--- config.mk ---
export PLATFORM = ihp-sg13g2
export DESIGN_NAME = word_serializer_flat
export DESIGN_NICKNAME = d
export VERILOG_FILES = /design/src/rtl/word_serializer_pkg.sv /design/src/rtl/word_serializer_if.sv /design/src/rtl/word_serializer_hold_buf.sv /design/src/rtl/word_serializer.sv /design/src/flat_wrapper.sv
export SDC_FILE = /design/constraint.sdc
export NUM_CORES = 1
export LEC_CHECK = 0
export BUFFER_PORTS_ARGS = -buffer_cell sg13g2_buf_2
export CAP_MARGIN = 20
export CORE_MARGIN = 35
export CORE_UTILIZATION = 25
export DETAILED_ROUTE_END_ITERATION = 12
export GPL_ROUTABILITY_DRIVEN = 0
export PLACE_DENSITY = 0.47
export SLEW_MARGIN = 20
export SYNTH_ARGS = -nofsm -noshare
export SYNTH_HDL_FRONTEND = slang
export SYNTH_SLANG_ARGS = --single-unit
--- constraint.sdc ---
create_clock -name clk -period 0.9 [get_ports clk]
set_input_delay 0.18 -clock clk [delete_from_list [all_inputs] [get_ports clk]]
set_output_delay 0.18 -clock clk [all_outputs]
set_load 0.01 [all_outputs]
--- src/rtl/word_serializer_pkg.sv ---
// Shared definitions for the word serializer: FSM state encodings, default word width
// and the bit-counter width helper.
package word_serializer_pkg;

    localparam int DEFAULT_WIDTH = 8;

    localparam logic [1:0] ST_IDLE   = 2'd0;
    localparam logic [1:0] ST_SHIFT  = 2'd1;
    localparam logic [1:0] ST_PARITY = 2'd2;

    function automatic int cnt_width(input int w);
        return (w > 1) ? $clog2(w) : 1;
    endfunction

endpackage

--- src/rtl/word_serializer_if.sv ---
// Parallel word input and serial bit output of the word serializer.
// Handshake: a word transfers at a rising clk edge where in_valid and in_ready are both 1.
interface word_serializer_if
    import word_serializer_pkg::*;
#(
    parameter int WIDTH = DEFAULT_WIDTH
);
    logic [WIDTH-1:0] in_data;
    logic             in_valid;
    logic             in_ready;
    logic             ser_bit;
    logic             ser_valid;
    logic             busy;
    logic             word_done;

    modport master (
        output in_data, in_valid,
        input  in_ready, ser_bit, ser_valid, busy, word_done
    );

    modport slave (
        input  in_data, in_valid,
        output in_ready, ser_bit, ser_valid, busy, word_done
    );
endinterface

--- src/rtl/word_serializer_hold_buf.sv ---
// One-entry holding register. A write always wins over a same-edge read, so a word can be
// taken and replaced in the same cycle while the buffer stays full.
module word_serializer_hold_buf #(
    parameter int WIDTH = 8
) (
    input  logic             clk,
    input  logic             reset,
    input  logic             wr_en,
    input  logic [WIDTH-1:0] wr_data,
    input  logic             rd_en,
    output logic             full,
    output logic [WIDTH-1:0] data
);

    always_ff @(posedge clk or posedge reset) begin
        if (reset) begin
            full <= 1'b0;
            data <= '0;
        end else if (wr_en) begin
            full <= 1'b1;
            data <= wr_data;
        end else if (rd_en) begin
            full <= 1'b0;
        end
    end

endmodule

--- src/rtl/word_serializer.sv ---
// Parallel-to-serial front end: WIDTH-bit words in, one registered bit per clock out.
// Define WORD_SERIALIZER_PARITY_EN to append an even-parity bit after each word.
module word_serializer
    import word_serializer_pkg::*;
#(
    parameter int WIDTH     = DEFAULT_WIDTH,
    parameter bit MSB_FIRST = 1'b1,
    parameter bit IDLE_BIT  = 1'b0
) (
    input  logic                clk,
    input  logic                reset,
    word_serializer_if.slave    bus,
    output logic [1:0]          state_dbg
);

    localparam int              CW   = cnt_width(WIDTH);
    localparam logic [CW-1:0]   LAST = CW'(WIDTH - 1);

    logic [1:0]       state;
    logic [CW-1:0]    cnt;
    logic [WIDTH-1:0] sreg;
    logic             ser_bit_q;
`ifdef WORD_SERIALIZER_PARITY_EN
    logic             par_q;
`endif

    logic             hold_full;
    logic [WIDTH-1:0] hold_data;
    logic             accept;
    logic             last_bit;
    logic             shift_free;
    logic             load;
    logic             hold_wr;
    logic             hold_rd;
    logic [WIDTH-1:0] ld_word;

    assign accept = bus.in_valid & ~hold_full;

`ifdef WORD_SERIALIZER_PARITY_EN
    assign last_bit = (state == ST_PARITY);
`else
    assign last_bit = (state == ST_SHIFT) && (cnt == LAST);
`endif

    // The shifter can take a new word at this edge if it is idle or emitting its final bit.
    assign shift_free = (state == ST_IDLE) | last_bit;
    assign load       = shift_free & (hold_full | accept);
    assign ld_word    = hold_full ? hold_data : bus.in_data;
    assign hold_rd    = shift_free & hold_full;
    assign hold_wr    = accept & (hold_full | ~shift_free);

    word_serializer_hold_buf #(.WIDTH(WIDTH)) u_hold (
        .clk     (clk),
        .reset   (reset),
        .wr_en   (hold_wr),
        .wr_data (bus.in_data),
        .rd_en   (hold_rd),
        .full    (hold_full),
        .data    (hold_data)
    );

    // sreg holds the bits not yet shown; ser_bit_q is the bit on the wire this cycle.
    always_ff @(posedge clk or posedge reset) begin
        if (reset) begin
            state     <= ST_IDLE;
            cnt       <= '0;
            sreg      <= '0;
            ser_bit_q <= IDLE_BIT;
`ifdef WORD_SERIALIZER_PARITY_EN
            par_q     <= 1'b0;
`endif
        end else if (load) begin
            state <= ST_SHIFT;
            cnt   <= '0;
`ifdef WORD_SERIALIZER_PARITY_EN
            par_q <= ^ld_word;
`endif
            if (MSB_FIRST) begin
                ser_bit_q <= ld_word[WIDTH-1];
                sreg      <= {ld_word[WIDTH-2:0], 1'b0};
            end else begin
                ser_bit_q <= ld_word[0];
                sreg      <= {1'b0, ld_word[WIDTH-1:1]};
            end
        end else if (last_bit) begin
            state     <= ST_IDLE;
            cnt       <= '0;
            ser_bit_q <= IDLE_BIT;
`ifdef WORD_SERIALIZER_PARITY_EN
        end else if ((state == ST_SHIFT) && (cnt == LAST)) begin
            state     <= ST_PARITY;
            ser_bit_q <= par_q;
`endif
        end else if (state == ST_SHIFT) begin
            cnt <= cnt + 1'b1;
            if (MSB_FIRST) begin
                ser_bit_q <= sreg[WIDTH-1];
                sreg      <= {sreg[WIDTH-2:0], 1'b0};
            end else begin
                ser_bit_q <= sreg[0];
                sreg      <= {1'b0, sreg[WIDTH-1:1]};
            end
        end
    end

    assign bus.in_ready  = ~hold_full;
    assign bus.ser_bit   = ser_bit_q;
    assign bus.ser_valid = (state != ST_IDLE);
    assign bus.word_done = last_bit;
    assign bus.busy      = (state != ST_IDLE) | hold_full;
    assign state_dbg     = state;

endmodule
--- src/flat_wrapper.sv ---
// flat-port wrapper written by rule: the top's interface ports become plain ports
module word_serializer_flat import word_serializer_pkg::*;
#(
    parameter int WIDTH     = DEFAULT_WIDTH,
    parameter bit MSB_FIRST = 1'b1,
    parameter bit IDLE_BIT  = 1'b0
)
  (clk, reset, state_dbg, bus_in_data, bus_in_valid, bus_in_ready, bus_ser_bit, bus_ser_valid, bus_busy, bus_word_done);
  word_serializer_if #(.WIDTH(WIDTH)) bus_i ();
  input  logic clk;
  input  logic reset;
  output logic [1:0] state_dbg;
  input wire logic [$bits(bus_i.in_data)-1:0] bus_in_data;
  input wire logic [$bits(bus_i.in_valid)-1:0] bus_in_valid;
  output wire logic [$bits(bus_i.in_ready)-1:0] bus_in_ready;
  output wire logic [$bits(bus_i.ser_bit)-1:0] bus_ser_bit;
  output wire logic [$bits(bus_i.ser_valid)-1:0] bus_ser_valid;
  output wire logic [$bits(bus_i.busy)-1:0] bus_busy;
  output wire logic [$bits(bus_i.word_done)-1:0] bus_word_done;
  assign bus_i.in_data = bus_in_data;
  assign bus_i.in_valid = bus_in_valid;
  assign bus_in_ready = bus_i.in_ready;
  assign bus_ser_bit = bus_i.ser_bit;
  assign bus_ser_valid = bus_i.ser_valid;
  assign bus_busy = bus_i.busy;
  assign bus_word_done = bus_i.word_done;
  word_serializer #(.WIDTH(WIDTH), .MSB_FIRST(MSB_FIRST), .IDLE_BIT(IDLE_BIT)) u_core (.clk(clk), .reset(reset), .bus(bus_i), .state_dbg(state_dbg));
endmodule
==> results of run 1 <==
final cells by class:
cell class	instances	area, um2	area share
Timing Repair Buffer	36	415	0.179
Clock inverter	3	16.3	0.00705
Multi-Input combinational cell	54	744	0.321
Sequential cell	21	1030	0.447
Tie cell	1	7.26	0.00313
Inverter	4	25.4	0.0110
Clock buffer	5	72.6	0.0313
logic make-up (layout without fill, tap and decap cells):
group	Yosys count	in the layout	share of synthesized area
XOR/XNOR	1	1	0.00782
multiplexers	26	26	0.254
other	1	1	0.00391
AO/OA/AOI/OAI	8	8	0.0469
buffers and inverters	10	48	0.0440
flip-flops	21	21	0.554
AND/OR/NAND/NOR	19	19	0.0890
sequential cells by signal (all words and copies together), names as in the netlist:
name / cells
u_core.u_hold.data: 8
u_core.bus.ser_bit: 1
u_core.state_dbg: 1
u_core.cnt: 3
u_core.sreg: 7
u_core.u_hold.full: 1
critical path: stages, from the launching register on:
cell      delay, ps
dfrbpq_2        190
nand3_1          50
buf_1            80
and4_2          190
buf_8           100
mux2_1          150
metrics by stage:
stage	cells	power, mW
after floorplan	86	2.67
after global placement	113	2.95
after detailed placement	113	2.96
after CTS	123	3.45
after global routing	124	3.64
final	124	3.47
layout by cell type (no fill, tap or decap), drive strengths merged:
cell,instances
dfrbpq,21
tielo,1
nor3,1
a221oi,2
nor2b,2
inv,7
and4,1
mux2,26
nor2,4
a21oi,1
a21o,1
and2,2
o21ai,4
buf,41
and3,1
nand2,7
xor2,1
nand3,1
layer usage:
metal | wire length [um] | global-route usage | vias to the layer above
Metal1 | - | - | 388
Metal2 | 1730 | 0.0456 | 305
Metal3 | 1600 | 0.0340 | 2
Metal4 | 25 | 0 | 0
Metal5 | 0 | 0 | -
timing repair:
item,in CTS,in global routing
hold buffers,0,0
setup buffers,2,1
gates resized for setup,6,10
pin swaps,0,3
endpoints found under the setup margin,2,17
path summary, 6_finish.rpt:
check	start	end	slack, ps	cells past startpoint
setup / recovery	u_core.cnt[0]$_DFFE_PP0P_	u_core.u_hold.data[7]$_DFFE_PP0P_	20	5
max in group asynchronous	reset	u_core.bus.ser_bit$_DFFE_PP0P_	410	3
hold / removal	bus_in_data[2]	u_core.u_hold.data[2]$_DFFE_PP0P_	190	2
min in group asynchronous	reset	u_core.u_hold.data[1]$_DFFE_PP0P_	370	2
hold reg to reg	u_core.bus.ser_bit$_DFFE_PP0P_	u_core.bus.ser_bit$_DFFE_PP0P_	290	2
setup reg to reg	u_core.cnt[0]$_DFFE_PP0P_	u_core.u_hold.data[7]$_DFFE_PP0P_	20	5
power groups by stage:
stage / Clock, mW / Sequential, mW / Combinational (mW)
global route: 0.470 / 1.97 / 1.20
CTS: 0.441 / 1.94 / 1.07
floorplan: 0 / 1.94 / 0.727
finish: 0.430 / 1.95 / 1.09
detailed placement: 0 / 1.96 / 1.01
global placement: 0 / 1.96 / 0.994
==> summary.txt, run 1 <==
I/O Buffers: 16
Syn_nets: 97
Most numerous cell in the Yosys netlist: mux2_1
Die area: 0.0244 mm2
RSZ-0062 raised after global routing: true
Latest clock arrival within the worst-skew pair: 190 ps
Yosys cell types: 20
Max-fanout violation count: 0
Util after Layout: 0.324
Synth Register Bits: 21
Initial antenna violation count: 0
H-tree depth: 2
Critical Path AT: 950 ps
Chip height: 156 um
Remaining DRCs: 0
Leakage power: 315 nW
Area after DPL: 0.00213 mm2
Clk root buf: buf_4
Internal power: 2.73 mW
Netlist Area Pre-Place: 0.00186 mm2
Fin nets: 134
Slew @ Worst Pin: 215 ps
Post-synthesis sequential area ratio: 0.554
Area leader, netlist: dfrbpq_1
Number of global-route vias before repair: 775
Ant. Diodes: 0
I/O pins: 18
WS Path Type: flip-flop to flip-flop
Clk pwr share: 0.124
Sum Neg Setup Slack: 0 ps
Pwr/cell area: 1500 mW/mm2
Post-Place Worst Slack: 9.30 ps
Routed WL per cell: 27.1 um
Share of layout cells above drive strength 1: 0.339
Outcome: finished clean
CORE AREA: 0.00715 mm2
Clk pin slew, worst setup/hold paths: 40 ps
Hold WC Path Type: input pin to flip-flop
Post-Layout Inst Area: 0.00232 mm2
Worst Skew: 0.743 ps
Peak supply drop: 7780 uV
Final setup viols: 0
Synth top cells by count: 26 x mux2_1, 21 x dfrbpq_1, 6 x nand2_1, 5 x buf_1
WL final: 3360 um
Crit Path Max Fanout: 4
Detailed Route Iter0 Violations: 25
Die W: 156 um
# rows: 22
Final period util: 0.978
CTS tree: built
Inserted Clock Buffers: 5
Post-DRT Antenna Nets: 0
Fillers: 472
Max clock buf depth: 2
Slew margin rel.: 0.914
Slew Limit Fails: 0
Combinational share of power: 0.315
DPL Wire Length: 2640 um
Tapcells: 0
Hold Vio Cnt, Final: 0
Startpoint types: flip-flop
Max cap viols: 0
NetSw: 0.735 mW
Gr usage total: 0.0196
CTS Sinks: 21
Hold Slack: 187 ps
Ys Warns: 1
Crit. End Element: flip-flop
Max frequency: 1140 MHz
Area share of the largest cell type after synthesis: 0.554
Vias post-DR: 695
Synthesized area per cell: 21.6 um2
P&R area growth vs syn: 24.7%
Largest net degree at the start of global routing: 9
CP required: 970 ps
GRT overflow: 0
Drt first pass iters: 4
Ys flop type: dfrbpq_1
Initial Util: 0.260
Setup WS post-layout: 19.5 ps
Flop pwr share: 0.561
Vias per std cell: 5.60
Cell count after synthesis: 86
Top cells by area, synth: dfrbpq_1 55%, mux2_1 25%, nand2_1 2.3%
First-pass GRT wire length: 5140 um
Fin crit period: 881 ps
Switching Share: 0.212
(Power assumes the default switching activity.)
==> inputs of run 2 (changes only) <==
--- a/config.mk
+++ b/config.mk
@@ -5,13 +5,14 @@
 export SDC_FILE = /design/constraint.sdc
 export NUM_CORES = 1
 export LEC_CHECK = 0
-export BUFFER_PORTS_ARGS = -buffer_cell sg13g2_buf_2
+export ABC_AREA = 1
+export BUFFER_PORTS_ARGS = -buffer_cell sg13g2_buf_1
 export CAP_MARGIN = 20
 export CORE_MARGIN = 35
 export CORE_UTILIZATION = 25
 export DETAILED_ROUTE_END_ITERATION = 12
 export GPL_ROUTABILITY_DRIVEN = 0
-export PLACE_DENSITY = 0.47
+export PLACE_DENSITY = 0.45
 export SLEW_MARGIN = 20
 export SYNTH_ARGS = -nofsm -noshare
 export SYNTH_HDL_FRONTEND = slang
==> constraint.sdc (replaced) <==
create_clock -name clk -period 1.11 [get_ports clk]
set_input_delay 0.222 -clock clk [delete_from_list [all_inputs] [get_ports clk]]
set_output_delay 0.222 -clock clk [all_outputs]
set_load 0.01 [all_outputs]
==> run 2 against run 1 <==
  * Non-clock buffer count decreased by 9
  * Cell area decreased by 5.8%
  * Highest routed layer unchanged
  * Combinational power is 36% lower
  * Largest cell class unchanged
  * Sequential power fell by 19%
  * Register-to-register slack improved by 90 ps
  * Setup slack better by 76 ps
==> summary.txt, run 2 <==
I/O pins: 18 (unchanged)
Critical Path AT: 790 ps (-160 ps)
Crit-path slowest cell: dfrbpq_1
Ys Warns: 1 (unchanged)
Crit-path cells: nand3_1 -> nor2_1 -> buf_1
Detailed Route Iter0 Violations: 9 (-64%)
Number of global-route vias before repair: 979 (+26%)
Remaining DRCs: 0 (unchanged)
CTS Sinks: 21 (unchanged)
Initial antenna violation count: 0 (unchanged)
XOR/XNOR share of the synthesized area: 0 (-0.00782)
Ant. Diodes: 0 (unchanged)
Die area: 0.0253 mm2 (+3.7%)
Compound-gate portion of the synthesized area: 0.0640 (+0.0171)
Slew @ Worst Pin: 179 ps (-36.0 ps)
Hold Vio Cnt, Final: 0 (unchanged)
Hold_buf cts: 0 (unchanged)
DPL Wire Length: 3030 um (+15%)
Gr usage total: 0.0208 (+0.00116)
Most frequent cells in the layout: 42 x nand2_1, 23 x buf_1, 21 x nand3_1, 21 x dfrbpq_1, 16 x inv_1
CP required: 890 ps (-80 ps)
Slew Limit Fails: 0 (unchanged)
Drt first pass iters: 4 (unchanged)
Commonest non-fill, non-tap cell in the layout: nand2_1
Sum Neg Setup Slack: 0 ps (unchanged)
CP top delay family: simple AND/OR/NAND/NOR gates
Mux contribution to synthesized area: 0 (-0.254)
Fin nets: 173 (+29%)
Crit. End Element: primary output
Tapcells: 0 (unchanged)
Slew margin rel.: 0.928 (+0.0144)
Clk root buf: buf_4
Peak supply drop: 15200 uV (+95%)
Max-fanout violation count: 0 (unchanged)
Largest Register: u_core.u_hold.data
Max clock buf depth: 2 (unchanged)
Crit Path Max Fanout: 4 (unchanged)
Yosys cell types: 20 (unchanged)
Largest regs: u_core.u_hold.data: 8 flops, u_core.sreg: 7 flops, u_core.cnt: 3 flops
Largest register FFs: 8 (unchanged)
Multi-input gate area: 751 um2 (+0.98%)
CORE AREA: 0.00738 mm2 (+3.4%)
GRT overflow: 0 (unchanged)
Max frequency: 986 MHz
Storage cell area: 0.00103 mm2 (-0.53%)
Share of layout cells above drive strength 1: 0.110 (-0.228)
Syn_nets: 146 (+51%)
First-pass GRT wire length: 5870 um (+14%)
Ys flop type: dfrbpq_1
Inserted Clock Buffers: 5 (unchanged)
Clk pin slew, worst setup/hold paths: 50 ps (about the same)
Synth top cells by count: 42 x nand2_1, 21 x dfrbpq_1, 21 x nand3_1, 13 x inv_1, 9 x o21ai_1
Setup WS post-layout: 95.5 ps (+76.1 ps)
Startpoint types: flip-flop
Post-synthesis sequential area ratio: 0.519 (-0.0355)
Largest family of logic cells by synthesized area: simple AND/OR/NAND/NOR gates
Hold WC Path Type: input pin to flip-flop
Die W: 159 um (+1.9%)
Leakage power: 328 nW (+4.1%)
H-tree depth: 2 (unchanged)
CTS tree: built
Simple-Gate Fraction of Synth Area: 0.315 (+0.226)
Synth Register Bits: 21 (unchanged)
Worst stage delay on the critical path: 210 ps (+20 ps)
Max cap viols: 0 (unchanged)
Initial Util: 0.269 (+0.00877)
Latest clock arrival within the worst-skew pair: 190 ps (about the same)
Vias post-DR: 900 (+29%)
Fillers: 528 (+12%)
Chip height: 159 um (+1.9%)
Most numerous cell in the Yosys netlist: nand2_1
Post-Place Worst Slack: 134 ps (+125 ps)
Top cells by area, synth: dfrbpq_1 52%, nand2_1 15%, nand3_1 9.6%
Final period util: 0.914
Vias per std cell: 5.52 (-1.5%)
Outcome: finished clean
WS Path Type: flip-flop to primary output
# rows: 22 (unchanged)
Util after Layout: 0.295 (-0.0287)
Synthesized area per cell: 14.7 um2 (-32%)
Pwr/cell area: 1200 mW/mm2 (-20%)
Post-DRT Antenna Nets: 0 (unchanged)
Total power: 2.62 mW (-25%)
I/O Buffers: 16 (unchanged)
P&R area growth vs syn: 9.97%
Fin crit period: 1010 ps
Largest net degree at the start of global routing: 9 (unchanged)
WL final: 3770 um (+12%)
Netlist Area Pre-Place: 0.00198 mm2 (+6.8%)
Worst Skew: 4.38 ps (+3.63 ps)
Routed WL per cell: 23.1 um (-15%)
Cell count after synthesis: 135 (+57%)
CP bufs+invs: 1 (-1)
Area share of the largest cell type after synthesis: 0.519 (-0.0355)
Final setup viols: 0 (unchanged)
Area leader, netlist: dfrbpq_1
[run 2: cell types whose count changed in the layout (fill, tap and decap cells not counted), moves of 3 or more]
cell	delta
mux2_1	-26
buf_2	-19
a21oi_1	+4
dfrbpq_2	-3
nand2_1	+36
inv_1	+11
o21ai_1	+5
buf_1	+16
nand3_1	+20
buf_8	-7
dfrbpq_1	+3
[run 2: cell type report]
| type | count | area share |
|---|---|---|
| Sequential cell | 21 | 0.472 |
| Clock buffer | 5 | 0.0333 |
| Clock inverter | 3 | 0.00749 |
| Multi-Input combinational cell | 90 | 0.344 |
| Inverter | 16 | 0.0441 |
| Timing Repair Buffer | 27 | 0.0957 |
| Tie cell | 1 | 0.00333 |
[run 2: power breakdown]
group / internal (mW) / switching (mW)
clock network: 0.174 / 0.176
registers: 1.45 / 0.121
logic: 0.284 / 0.408
[run 2: worst paths after layout]
| kind | start | slack (ps) | end | cells past startpoint |
|---|---|---|---|---|
| min | bus_in_data[7] | 200 | u_core.u_hold.data[7]$_DFFE_PP0P_ | 3 |
| max reg2reg | u_core.cnt[0]$_DFFE_PP0P_ | 110 | u_core.u_hold.data[5]$_DFFE_PP0P_ | 6 |
| max in group asynchronous | reset | 520 | u_core.u_hold.data[3]$_DFFE_PP0P_ | 3 |
| min in group asynchronous | reset | 370 | u_core.bus.ser_bit$_DFFE_PP0P_ | 2 |
| min reg2reg | u_core.cnt[2]$_DFFE_PP0P_ | 290 | u_core.cnt[2]$_DFFE_PP0P_ | 2 |
| max | u_core.cnt[0]$_DFFE_PP0P_ | 100 | bus_word_done | 3 |
[run 2: cells by family (layout without fill, tap and decap cells)]
logic type             count (synthesis)  count (layout)
AO/OA/AOI/OAI                         14              14
buffers and inverters                 23              51
flip-flops                            21              21
other                                  1               1
AND/OR/NAND/NOR                       76              76
[run 2: worst reg2reg max path, delay by kind of cell, from the launching register on]
| kind | cells | stage delay (ps) |
|---|---|---|
| and+or+nand+nor | 4 | 360 |
| buffers and inverters | 2 | 320 |
| DFF | 1 | 210 |
[run 2: timing repair]
item	CTS	global route
endpoints found under the setup margin	0	1
hold endpoints to repair	0	0
setup buffers	0	1
gates resized for setup	0	1
[run 2: stage by stage]
stage,cells,hold slack (ps),area (um2)
2_1_floorplan,135,261,1980
3_3_place_gp,154,284,2080
3_5_place_dp,154,276,2080
4_1_cts,162,190,2170
5_1_grt,163,198,2180
6_report,163,197,2180
[run 2: per-layer routing]
metal | share of wire | GRT usage | vias to the layer above | wire (um)
Metal1 | - | - | 493 | -
Metal2 | 0.48 | 0.0418 | 403 | 1800
Metal3 | 0.52 | 0.0412 | 4 | 1960
Metal4 | 0.0037 | 0 | 0 | 14
Metal5 | 0 | 0 | - | 0
==> inputs of run 3 (changes only) <==
--- a/config.mk
+++ b/config.mk
@@ -6,14 +6,15 @@
 export NUM_CORES = 1
 export LEC_CHECK = 0
 export ABC_AREA = 1
-export BUFFER_PORTS_ARGS = -buffer_cell sg13g2_buf_1
 export CAP_MARGIN = 20
 export CORE_MARGIN = 35
-export CORE_UTILIZATION = 25
+export CORE_UTILIZATION = 38
 export DETAILED_ROUTE_END_ITERATION = 12
+export DONT_BUFFER_PORTS = 1
 export GPL_ROUTABILITY_DRIVEN = 0
-export PLACE_DENSITY = 0.45
+export PLACE_DENSITY = 0.58
 export SLEW_MARGIN = 20
 export SYNTH_ARGS = -nofsm -noshare
 export SYNTH_HDL_FRONTEND = slang
+export SYNTH_HIERARCHICAL = 1
 export SYNTH_SLANG_ARGS = --single-unit
==> run 3 against run 2 <==
  * Via count down 0.44%
  * Largest cell class unchanged
  * Critical path depth rose by 4
  * Non-clock buffer count decreased by 10
  * Utilization is 12 points higher
==> summary.txt, run 3 <==
Initial antenna violation count: 0 (unchanged)
Simple-Gate Fraction of Synth Area: 0.332 (+0.0175)
Yosys cell types: 21 (+5.0%)
Area after DPL: 0.00213 mm2 (+2.4%)
Peak supply drop: 11600 uV (-24%)
Slew @ Worst Pin: 229 ps (+49.7 ps)
Clk root buf: buf_4
Commonest non-fill, non-tap cell in the layout: nand2_1
GRT overflow: 0 (unchanged)
Largest regs: u_core/u_hold/data: 8 flops, u_core/sreg: 7 flops, u_core/cnt: 3 flops
Most frequent cells in the layout: 27 x nand2_1, 21 x nand3_1, 21 x dfrbpq_1
Area share of the largest cell type after synthesis: 0.485 (-0.0333)
Max cap viols: 0 (unchanged)
H-tree depth: 2 (unchanged)
Max clock buf depth: 2 (unchanged)
Post-synthesis sequential area ratio: 0.485 (-0.0333)
Slew margin rel.: 0.909 (-0.0198)
Ys Warns: 5 (+4)
Ys flop type: dfrbpq_1
WS Path Type: flip-flop to flip-flop
Chip height: 145 um (-9.0%)
RSZ-0062 raised after global routing: false
FF-to-FF setup slack: 80 ps (-30 ps)
Share of layout cells above drive strength 1: 0.236 (+0.125)
Ant. Diodes: 0 (unchanged)
Worst Skew: 1.92 ps (-2.46 ps)
Top sig layer: Metal4
I/O pins: 18 (unchanged)
Remaining DRCs: 0 (unchanged)
Syn_nets: 149 (+2.1%)
Crit Path Max Fanout: 7 (+3)
Post-Layout Inst Area: 0.00222 mm2 (+2.0%)
# rows: 19 (-14%)
First-pass GRT wire length: 5830 um (-0.61%)
Most numerous cell in the Yosys netlist: nand2_1
CP required: 1190 ps (+300 ps)
Largest family of logic cells by synthesized area: simple AND/OR/NAND/NOR gates
DR WL Metal3: 1630 um (-17%)
Latest clock arrival within the worst-skew pair: 190 ps (about the same)
Gr usage total: 0.0247 (+0.00394)
Cell count after synthesis: 138 (+2.2%)
Mux contribution to synthesized area: 0 (unchanged)
Final period util: 0.925 (+0.0108)
Pwr/cell area: 1260 mW/mm2 (+4.8%)
WL final: 3630 um (-3.7%)
XOR/XNOR share of the synthesized area: 0 (unchanged)
Routed WL per cell: 23.1 um (about the same)
Max frequency: 974 MHz (-1.2%)
Slew Limit Fails: 0 (unchanged)
Largest register FFs: 8 (unchanged)
Max-fanout violation count: 0 (unchanged)
Vias post-DR: 896 (-0.44%)
Util after Layout: 0.416 (+0.121)
Detailed Route Iter0 Violations: 35 (+26)
Die W: 145 um (-9.0%)
Hold WC Path Type: input pin to flip-flop
CTS Sinks: 21 (unchanged)
Synth Register Bits: 21 (unchanged)
Die area: 0.0209 mm2 (-17%)
Top cells by area, synth: dfrbpq_1 49%, nand2_2 10%, nand2_1 9.2%
Netlist Area Pre-Place: 0.00212 mm2 (+6.9%)
Compound-gate portion of the synthesized area: 0.0625 (-0.00154)
Initial Util: 0.397 (+0.128)
Vias per std cell: 5.71 (+3.4%)
Synth top cells by count: 27 x nand2_1, 21 x dfrbpq_1, 21 x nand3_1, 20 x nand2_2, 14 x inv_1
Number of global-route vias before repair: 1008 (+3.0%)
Critical Path AT: 1100 ps (+310 ps)
Post-DRT Antenna Nets: 0 (unchanged)
CTS tree: built
Clk pin slew, worst setup/hold paths: 40 ps (about the same)
Fin crit period: 1030 ps (+12.0 ps)
Fin nets: 167 (-3.5%)
Inserted Clock Buffers: 5 (unchanged)
P&R area growth vs syn: 4.97%
Hold Vio Cnt, Final: 0 (unchanged)
Wire length on Metal2: 2000 um (+11%)
Outcome: finished clean
Largest Register: u_core/u_hold/data
Leakage power: 203 nW (-38%)
Postcts setup bufs: 0 (unchanged)
Tapcells: 0 (unchanged)
CORE AREA: 0.00534 mm2 (-28%)
DPL Wire Length: 2950 um (-2.9%)
Area leader, netlist: dfrbpq_1
Sum Neg Setup Slack: 0 ps (unchanged)
Largest net degree at the start of global routing: 9 (unchanged)
Crit. End Element: flip-flop
Hold Slack: 138 ps (-58.8 ps)
Synthesized area per cell: 15.4 um2 (+4.5%)
Final setup viols: 0 (unchanged)
I/O Buffers: 0 (-16)
Startpoint types: flip-flop
Metal4 WL: 1 um (-93%)
Drt first pass iters: 2 (-2)
==> run 3: changes by cell type after synthesis, sizes merged <==
| cell | before | now |
|---|---|---|
| inv | 16 | 18 |
| nand2 | 45 | 47 |
| and3 | 0 | 1 |
| buf | 7 | 6 |
| nand4 | 1 | 0 |
==> run 3: worst paths after layout <==
| path | from | endpoint | cells past startpoint |
|---|---|---|---|
| max | u_core/cnt[1]$_DFFE_PP0P_ | u_core/u_hold/data[6]$_DFFE_PP0P_ | 7 |
| min | bus_in_data[0] | u_core/u_hold/data[0]$_DFFE_PP0P_ | 2 |
| max reg2reg | u_core/cnt[1]$_DFFE_PP0P_ | u_core/u_hold/data[6]$_DFFE_PP0P_ | 7 |
| min reg2reg | u_core/u_hold/data[7]$_DFFE_PP0P_ | u_core/u_hold/data[7]$_DFFE_PP0P_ | 2 |
| max in group asynchronous | reset | u_core/cnt[1]$_DFFE_PP0P_ | 2 |
| min in group asynchronous | reset | u_core/u_hold/data[3]$_DFFE_PP0P_ | 1 |
==> run 3: metrics by stage <==
step	std cells	worst slack (ps)	power [mW]
4_1_cts	157	11.1	2.82
2_1_floorplan	138	118	2.33
6_report	157	83.5	2.80
3_5_place_dp	149	101	2.47
5_1_grt	157	1.33	2.99
3_3_place_gp	149	121	2.44
==> run 3: logic make-up (layout without fill, tap and decap cells) <==
logic type      count (synthesis)  after routing
buf+inv                        24             43
compound gates                 14             14
flops                          21             21
other cells                     1              1
simple gates                   78             78
==> run 3: per-layer routing <==
metal   vias up  global-route usage
Metal4        0                   0
Metal2      407              0.0589
Metal3        2              0.0417
Metal1      487                   -
Metal5        -                   0
==> run 3: final cells by class <==
type	count	area, um2
multi-input combinational	92	836
fill	344	3120
tie	1	7.26
clock buffer	5	72.6
sequential	21	1030
timing repair buffer	17	131
inverter	18	132
clock inverter	3	16.3
==> run 3: repair_timing <==
action,4_1_cts,5_1_grt
resized for setup,0,2
hold buffers,0,0
endpoints found under the setup margin,0,2
==> run 3: power breakdown <==
| group | total [mW] | internal (mW) | switching (mW) |
|---|---|---|---|
| Sequential | 1.57 | 1.46 | 0.114 |
| Clock | 0.346 | 0.174 | 0.172 |
| Combinational | 0.876 | 0.357 | 0.520 |
==> run 3: critical path, stage by stage (launching register included) <==
cell,delay (ps)
dfrbpq_1,200
nand3_1,70
nand2_2,60
inv_2,30
and3_1,260
buf_2,180
nand2_1,80
nand2_2,40
